[config.mk]
export PLATFORM = ihp-sg13g2
export DESIGN_NAME = alu_seq
export DESIGN_NICKNAME = d
export VERILOG_FILES = /design/src/rtl/alu_seq.sv
export SDC_FILE = /design/constraint.sdc
export NUM_CORES = 1
export LEC_CHECK = 0
export ABC_CLOCK_PERIOD_IN_PS = 1600
export BUFFER_PORTS_ARGS = -buffer_cell sg13g2_buf_4
export CAP_MARGIN = 20
export CELL_PAD_IN_SITES_DETAIL_PLACEMENT = 1
export CELL_PAD_IN_SITES_GLOBAL_PLACEMENT = 1
export CORE_UTILIZATION = 47
export DETAILED_ROUTE_END_ITERATION = 10
export PLACE_DENSITY_LB_ADDON = 0.1
export SKIP_LAST_GASP = 1
export SYNTH_ARGS = -nofsm -noshare
export SYNTH_HDL_FRONTEND = slang
export SYNTH_SLANG_ARGS = --single-unit
[constraint.sdc]
create_clock -name Clk -period 1.6 [get_ports Clk]
set_input_delay 0.16 -clock Clk [delete_from_list [all_inputs] [get_ports Clk]]
set_output_delay 0.16 -clock Clk [all_outputs]
set_load 0.05 [all_outputs]
[src/rtl/alu_seq.sv]
// Handshaked multi-cycle ALU: single-cycle logic ops, iterative shifts/multiply.
// Optional iterative multiplier on opcode 1011 when ALU_MUL_EN is defined.
module alu_seq #(
    parameter int WIDTH = 8,
    localparam int SHW = $clog2(WIDTH)
) (
    input  logic             Clk,
    input  logic             Rst_n,
    input  logic             in_valid,
    output logic             in_ready,
    input  logic [3:0]       OPC4,
    input  logic [WIDTH-1:0] Ain,
    input  logic [WIDTH-1:0] Bin,
    output logic             out_valid,
    input  logic             out_ready,
    output logic [WIDTH-1:0] Aout,
    output logic             Cout,
    output logic             V,
    output logic             Z,
    output logic             N,
    output logic             Err
);

    typedef enum logic [1:0] {IDLE, BUSY, DONE} state_t;

    state_t           state;
    logic [3:0]       opc;
    logic [WIDTH-1:0] sh;
    logic [SHW:0]     cnt;

    logic [WIDTH-1:0] res;
    logic [WIDTH:0]   wide;
    logic             c, v, err, go_busy;
    logic [SHW-1:0]   s;
    logic [WIDTH-1:0] sh_nx;
    logic             c_nx;

`ifdef ALU_MUL_EN
    logic [WIDTH-1:0] mh, ma, mh_nx;
    logic [WIDTH:0]   sum;
`endif

    assign s = Bin[SHW-1:0];

    always_comb begin
        res = '0;
        wide = '0;
        c = 1'b0;
        v = 1'b0;
        err = 1'b0;
        go_busy = 1'b0;
        unique case (OPC4)
            4'b0000: res = Bin;
            4'b0001: begin
                wide = {1'b0, Ain} + {1'b0, Bin};
                res = wide[WIDTH-1:0];
                c = wide[WIDTH];
                v = (Ain[WIDTH-1] == Bin[WIDTH-1]) && (res[WIDTH-1] != Ain[WIDTH-1]);
            end
            4'b0010: begin
                wide = {1'b0, Ain} - {1'b0, Bin};
                res = wide[WIDTH-1:0];
                c = wide[WIDTH];
                v = (Ain[WIDTH-1] != Bin[WIDTH-1]) && (res[WIDTH-1] != Ain[WIDTH-1]);
            end
            4'b0011: res = Ain;
            4'b0100: res = '0;
            4'b0101: res = Ain & Bin;
            4'b0110: res = Ain | Bin;
            4'b0111: res = ~Ain;
            4'b1000, 4'b1001, 4'b1010: begin
                res = Ain;
                go_busy = (s != '0);
            end
`ifdef ALU_MUL_EN
            4'b1011: go_busy = 1'b1;
`endif
            default: err = 1'b1;
        endcase
    end

    // One bit (or one shift-add step) per BUSY cycle
    always_comb begin
        sh_nx = sh;
        c_nx = 1'b0;
`ifdef ALU_MUL_EN
        sum = '0;
        mh_nx = mh;
`endif
        unique case (opc)
            4'b1000: begin
                sh_nx = sh << 1;
                c_nx = sh[WIDTH-1];
            end
            4'b1001: begin
                sh_nx = sh >> 1;
                c_nx = sh[0];
            end
            4'b1010: begin
                sh_nx = {sh[WIDTH-1], sh[WIDTH-1:1]};
                c_nx = sh[0];
            end
`ifdef ALU_MUL_EN
            4'b1011: begin
                sum = {1'b0, mh} + (sh[0] ? {1'b0, ma} : '0);
                mh_nx = sum[WIDTH:1];
                sh_nx = {sum[0], sh[WIDTH-1:1]};
                c_nx = |sum[WIDTH:1];
            end
`endif
            default: ;
        endcase
    end

    always_ff @(posedge Clk or negedge Rst_n) begin
        if (!Rst_n) begin
            state <= IDLE;
            opc <= '0;
            sh <= '0;
            cnt <= '0;
            Aout <= '0;
            Cout <= 1'b0;
            V <= 1'b0;
            Z <= 1'b1;
            N <= 1'b0;
            Err <= 1'b0;
            in_ready <= 1'b1;
            out_valid <= 1'b0;
`ifdef ALU_MUL_EN
            mh <= '0;
            ma <= '0;
`endif
        end else begin
            unique case (state)
                IDLE: if (in_valid) begin
                    opc <= OPC4;
                    in_ready <= 1'b0;
                    sh <= (OPC4 == 4'b1011) ? Bin : Ain;
                    cnt <= (OPC4 == 4'b1011) ? (SHW+1)'(WIDTH) : {1'b0, s};
`ifdef ALU_MUL_EN
                    mh <= '0;
                    ma <= Ain;
`endif
                    if (go_busy) begin
                        state <= BUSY;
                    end else begin
                        state <= DONE;
                        out_valid <= 1'b1;
                        Aout <= res;
                        Cout <= c;
                        V <= v;
                        Z <= (res == '0);
                        N <= res[WIDTH-1];
                        Err <= err;
                    end
                end
                BUSY: begin
                    sh <= sh_nx;
                    cnt <= cnt - 1'b1;
`ifdef ALU_MUL_EN
                    mh <= mh_nx;
`endif
                    if (cnt == 1) begin
                        state <= DONE;
                        out_valid <= 1'b1;
                        Aout <= sh_nx;
                        Cout <= c_nx;
                        V <= 1'b0;
                        Z <= (sh_nx == '0);
                        N <= sh_nx[WIDTH-1];
                        Err <= 1'b0;
                    end
                end
                DONE: if (out_ready) begin
                    state <= IDLE;
                    out_valid <= 1'b0;
                    in_ready <= 1'b1;
                end
                default: state <= IDLE;
            endcase
        end
    end

endmodule

Word-level counts from Yosys, hierarchy flattened
Index checks and enable logic that the tools add are counted.
{"block": "word_totals", "inputBits": 24, "word_cells": 112, "output_inout_bits": 15, "ff_bits": 33}
{"block": "classes", "muxes": 49, "add_sub_neg": 3, "n_eq_ne": 25, "n_bitwise": 3, "n_reduce_logical": 20}
{"operator": "8-bit one-hot mux with 7 select lines", "count": 1}
{"operator": "8-bit two-way mux", "count": 5}
{"operator": "8-bit one-hot mux with 2 select lines", "count": 2}
{"operator": "4-bit == test, second input constant", "count": 7}
{"operator": "8-bit one-hot mux with 3 select lines", "count": 1}
{"operator": "1-bit two-way mux", "count": 22}
{"operator": "1-bit one-hot mux with 2 select lines", "count": 9}
{"operator": "4-bit by 3-bit == test with 1-bit output, second input constant", "count": 4}
{"operator": "8-bit logical NOT", "count": 2}
{"operator": "11-bit OR reduction", "count": 1}
{"operator": "8-bit by 8-bit adder with 9-bit output", "count": 1}
{"operator": "8-bit by 8-bit subtractor with 9-bit output", "count": 1}
{"operator": "8-bit bitwise AND", "count": 1}
{"operator": "4-bit by 1-bit == test with 1-bit output, second input constant", "count": 2}
{"operator": "4-bit by 2-bit == test with 1-bit output, second input constant", "count": 2}
{"operator": "2-bit two-way mux", "count": 4}
{"operator": "4-bit two-way mux", "count": 2}
{"operator": "2-bit inequality test, second input constant", "count": 4}
{"operator": "8-bit NOT", "count": 1}
{"operator": "8-bit OR", "count": 1}
{"operator": "4-bit one-hot mux with 2 select lines", "count": 1}
{"operator": "2-bit one-hot mux with 3 select lines", "count": 1}
{"operator": "3-bit AND reduction", "count": 2}
{"operator": "3-bit nonzero test", "count": 2}
{"operator": "other kinds (16)", "count": 21}

Depth between registers and ports, before layout
{"block": "logic_depth", "ltp_word": 7, "ltp_mapped": 11, "depth_no_buf": 8}

Worst setup path before layout
Ideal clock, no wire load.
{"block": "synth_timing", "path_type": "input-to-reg", "from": "input Bin[0]", "to": "register Aout[6]", "setup_time_ps": 121, "arrival_time_ps": 1296, "slack_ps": 183, "t_required_ps": 1479, "n_path_buf": 2, "cell_stages": 10, "path_cell_list": "buf_8 -> nand3_1 -> a221oi_1 -> a221oi_1 -> buf_4 -> or4_1 -> a21o_1 -> and4_1 -> a21oi_1 -> mux2_1"}
{"block": "synth_between", "elab_chain_cells": 5, "word_cells_on_any_way": 10, "classes_between": "2 x add/sub; 1 x eq/ne; 5 x mux; 2 x reduce/logical"}
{"element": "start, declared", "line_no": "13", "rtl": "input logic [WIDTH-1:0] Bin,"}
{"element": "8-bit by 8-bit adder with 9-bit output or 8-bit by 8-bit subtractor with 9-bit output (tied branches)", "line_no": "55, 61"}
{"element": "8-bit one-hot mux with 7 select lines", "line_no": "52", "rtl": "unique case (OPC4)"}
{"element": "8-bit two-way mux", "line_no": "144", "rtl": "if (go_busy) begin"}
{"element": "8-bit two-way mux", "line_no": "135", "rtl": "IDLE: if (in_valid) begin"}
{"element": "8-bit one-hot mux with 2 select lines", "line_no": "134", "rtl": "unique case (state)"}
{"element": "end signal, assigned", "line_no": "149", "rtl": "Aout <= res;"}
{"element": "end signal, assigned", "line_no": "166", "rtl": "Aout <= sh_nx;"}
{"element": "end, declared", "line_no": "16", "rtl": "output logic [WIDTH-1:0] Aout,"}
Parallel ways exist; a longest one is shown, timed or not. The select of a mux whose other input is x is not followed.
A chain may end at the register's enable or synchronous reset.

Final worst setup path
{"block": "layout_timing", "from": "input Bin[0]", "to": "register Z"}
{"block": "layout_between", "elab_chain_cells": 6, "word_cells_on_any_way": 13, "classes_between": "2 x add/sub; 1 x eq/ne; 5 x mux; 2 x bitwise; 3 x reduce/logical"}
{"element": "8-bit by 8-bit adder with 9-bit output, or another cell as far along", "line_no": "55", "rtl": "wide = {1'b0, Ain} + {1'b0, Bin};"}
{"element": "8-bit one-hot mux with 7 select lines", "line_no": "52"}
{"element": "8-bit logical NOT", "line_no": "152", "rtl": "Z <= (res == '0);"}
{"element": "1-bit two-way mux", "line_no": "144"}
{"element": "1-bit two-way mux", "line_no": "135"}
{"element": "1-bit one-hot mux with 2 select lines", "line_no": "134"}
{"element": "end signal, assigned", "line_no": "152"}
{"element": "end signal, assigned", "line_no": "169", "rtl": "Z <= (sh_nx == '0);"}
{"element": "end, declared", "line_no": "19", "rtl": "output logic Z,"}
Parallel ways exist; a longest one is shown, timed or not. The select of a mux whose other input is x is not followed.

==> flow_summary.toml <==
[run]
drv_cap = 0

[setup_path]
crit_type = "primary input to flop"
crit_arrival_ns = 1.59
crit_chain = "buf_4 > buf_1 > nand2b_2 > a221oi_1 > a21o_1 > or3_2 > nand4_1 > a221oi_1 > and3_1 > a22oi_1"
crit_family = "compound AO/OA/AOI/OAI gates"
ff2ff_setup_slack_ns = 0.17
path_common_cell = "a221oi_1"
worstSetupPathDepth = 10
worstReg2RegEnd = "Z"
cp-endpoint = "Z"
r2r_start = "opc[1]"
startpoint_type = "primary input"
r2r_cells = 8
cp_slowest_cell = "a221oi_1"
crit_path_start = "Bin[0]"
cp-end-kind = "flop"
cp_max_fo = 6
max_stage_delay_ns = 0.23
path_buf_inv = 2
crit_required_ns = 1.70

[drt]
antenna_left = 0
drt_iter0_markers = 348
vias = 4054
drc = 0
vias_per_cell = 6.712
wl_mm = 17.53
first_pass_iters = 4
wl_per_cell_um = 29.02

[layout]
diodes = 0
fin_cells = 604
fin_util = 0.5468
drive_gt1_frac = 0.1060
final_nets = 630
area_growth_pct = 12.59

[synth]
synth_area_leaders = "dfrbpq_1 (25%), o21ai_1 (9.4%), a221oi_1 (6.6%), nand2_1 (6.0%), nor2_1 (5.6%)"
synth-simple-area-share = 0.2975
yosysWarnings = 1
syn_nets = 541
synth_cells = 517
synth_top_area_share = 0.2451
ys_ff_latch = 32
synthMuxAreaShare = 0.05134
synth_xor_area_frac = 0.03177
yosysSeqAreaShare = 0.2451
synth_comb_area_leader = "simple AND/OR/NAND/NOR gates"
ys_types = 38
syn_area_um2 = 6398
syn_area_per_cell_um2 = 12.37
synth_compound_area_frac = 0.2702
synth_top_cell_by_area = "dfrbpq_1"

[global_routing]
grt-ovfl-total = 0
antenna_found_initial = 0
grt_pass1_wl_mm = 27.96
gr-usage-all-layers = 0.1039
grt_pass1_vias = 4198
grt_start_max_net_pins = 9

[timing]
tightest_slew_ns = 0.4286
max_slew_margin = 0.8291
finClkSkew_ns = 0.008120
rsz0062_at_grt = "false"
period_minus_slack_ns = 1.488
fmax_mhz = 671.9
fin_crit_sh = 0.9303
tns_ns = 0
setup_viol = 0
hold_violations = 0
drv_fanout = 0
slew_violations = 0
hold_slack_ns = 0.1018

[cts]
post_cts_resized = 0
htreeDepth = 3
cts.sinks = 32
ctsHoldBuffers = 0
cts-root-buf = "buf_4"
cts_buffers = 9
cts_tree = "built"
clk_pin_slew_ns = 0.04
clk_latency_ns = 0.22
clockBufferDepth = 2
cts_setup_buffers = 0

[status]
status = "finished clean"

[floorplanning]
core-area_um2 = 13170
taps = 0
die-area_um2 = 23000
die_h_um = 151.7
rows = 30
die_w_um = 151.7
ios = 39
start_util = 0.4857

[placed_design]
placedCellCount = 595
dp_hpwl_mm = 14.35
port_buffers = 38
finalWeightedCongestion = 0.4953

[power_and_ir_drop]
max-vdd-ir-drop_mv = 10.41
power_density_nw_per_um2 = 569.7
leakagePower_nw = 341.5

[min_path]
holdCritPathClass = "primary input to flop"
## per-stage QoR
stage	power, mW	setup WS (ns)	cell area [um^2]
6_report	4.104	0.1116	7203
5_1_grt	4.351	0.03871	7203
4_1_cts	4.101	0.1431	7203
3_5_place_dp	3.694	-0.09089	7073
3_3_place_gp	3.616	-0.06296	7073
2_1_floorplan	3.014	0.1834	6398
## flip-flops by register name (all words and copies together) (netlist names)
name	flops
Aout	7
Cout	1
Err	1
N	1
V	1
Z	1
cnt	4
in_ready	1
opc	4
out_valid	1
sh	8
state	2
## logic make-up (layout without fill, tap and decap cells)
kind of cell           Yosys count  in the layout
XOR/XNOR                        14             14
buffers and inverters           72            159
flip-flops                      32             32
multiplexers                    18             18
AO/OA/AOI/OAI                  164            164
AND/OR/NAND/NOR                217            217
## cell usage after synthesis (all sizes together)
cell type and n:
xor2 11, nand2 53, mux2 18, nand3b 2, nand4 4, a221oi 29
or2 8, nor3 14, nor2 51, and2 19, dfrbpq 32, buf 48
nor4 4, a21oi 39, and4 5, or4 4, xnor2 3, or3 8
and3 1, nand2b 18, inv 24, o21ai 66, a21o 13, nor2b 14
a22oi 17, nand3 12
## worst register-to-register path, delay by kind of cell (launching register included)
| kind | cells | stage delay [ns] |
|---|---|---|
| buffers and inverters | 1 | 0.15 |
| and+or+nand+nor | 4 | 0.51 |
| AOI/OAI and AO/OA | 3 | 0.39 |
| DFF | 1 | 0.26 |
## metal layers
metal   vias to the layer above  wire length [um]  global-route usage  share of wire
Metal1                     2028                 -                   -              -
Metal2                     1908              9279              0.2748           0.53
Metal3                      118              7154              0.1431           0.41
Metal4                        0              1095             0.01597          0.062
Metal5                        -                 0                   0              0
## power by group
| group | total (mW) | switching (mW) | internal [mW] |
|---|---|---|---|
| combinational | 1.92 | 1.17 | 0.751 |
| sequential | 1.80 | 0.224 | 1.57 |
| clock | 0.392 | 0.186 | 0.205 |
| total | 4.10 | 1.58 | 2.53 |
## layout by cell type, fill, tap and decap left out, drive strengths merged, types with 13 or more instances in the layout
master	count
a21o	13
a21oi	39
a221oi	29
a22oi	17
and2	19
buf	135
dfrbpq	32
inv	24
mux2	18
nand2	53
nand2b	18
nor2	51
nor2b	14
nor3	14
o21ai	66
## area by class of cell
cell class	count	area (um^2)
Sequential cell	32	1568
Clock buffer	9	130.6
Multi-Input combinational cell	413	4164
Timing Repair Buffer	126	1210
Inverter	24	130.6
Fill cell	1013	5969
## worst min path at each step
stage | from | endpoint | slack (ns) | depth (start not counted)
after global routing | out_ready | state[1] | 0.08 | 2
final | out_ready | state[1] | 0.10 | 2
after CTS | out_ready | state[1] | 0.09 | 2
after global placement | Err | Err | 0.28 | 2
after detailed placement | Aout[1] | Aout[1] | 0.29 | 2
after floorplan | out_ready | state[1] | 0.24 | 1
No activity file was read; power rests on OpenSTA's default activity.
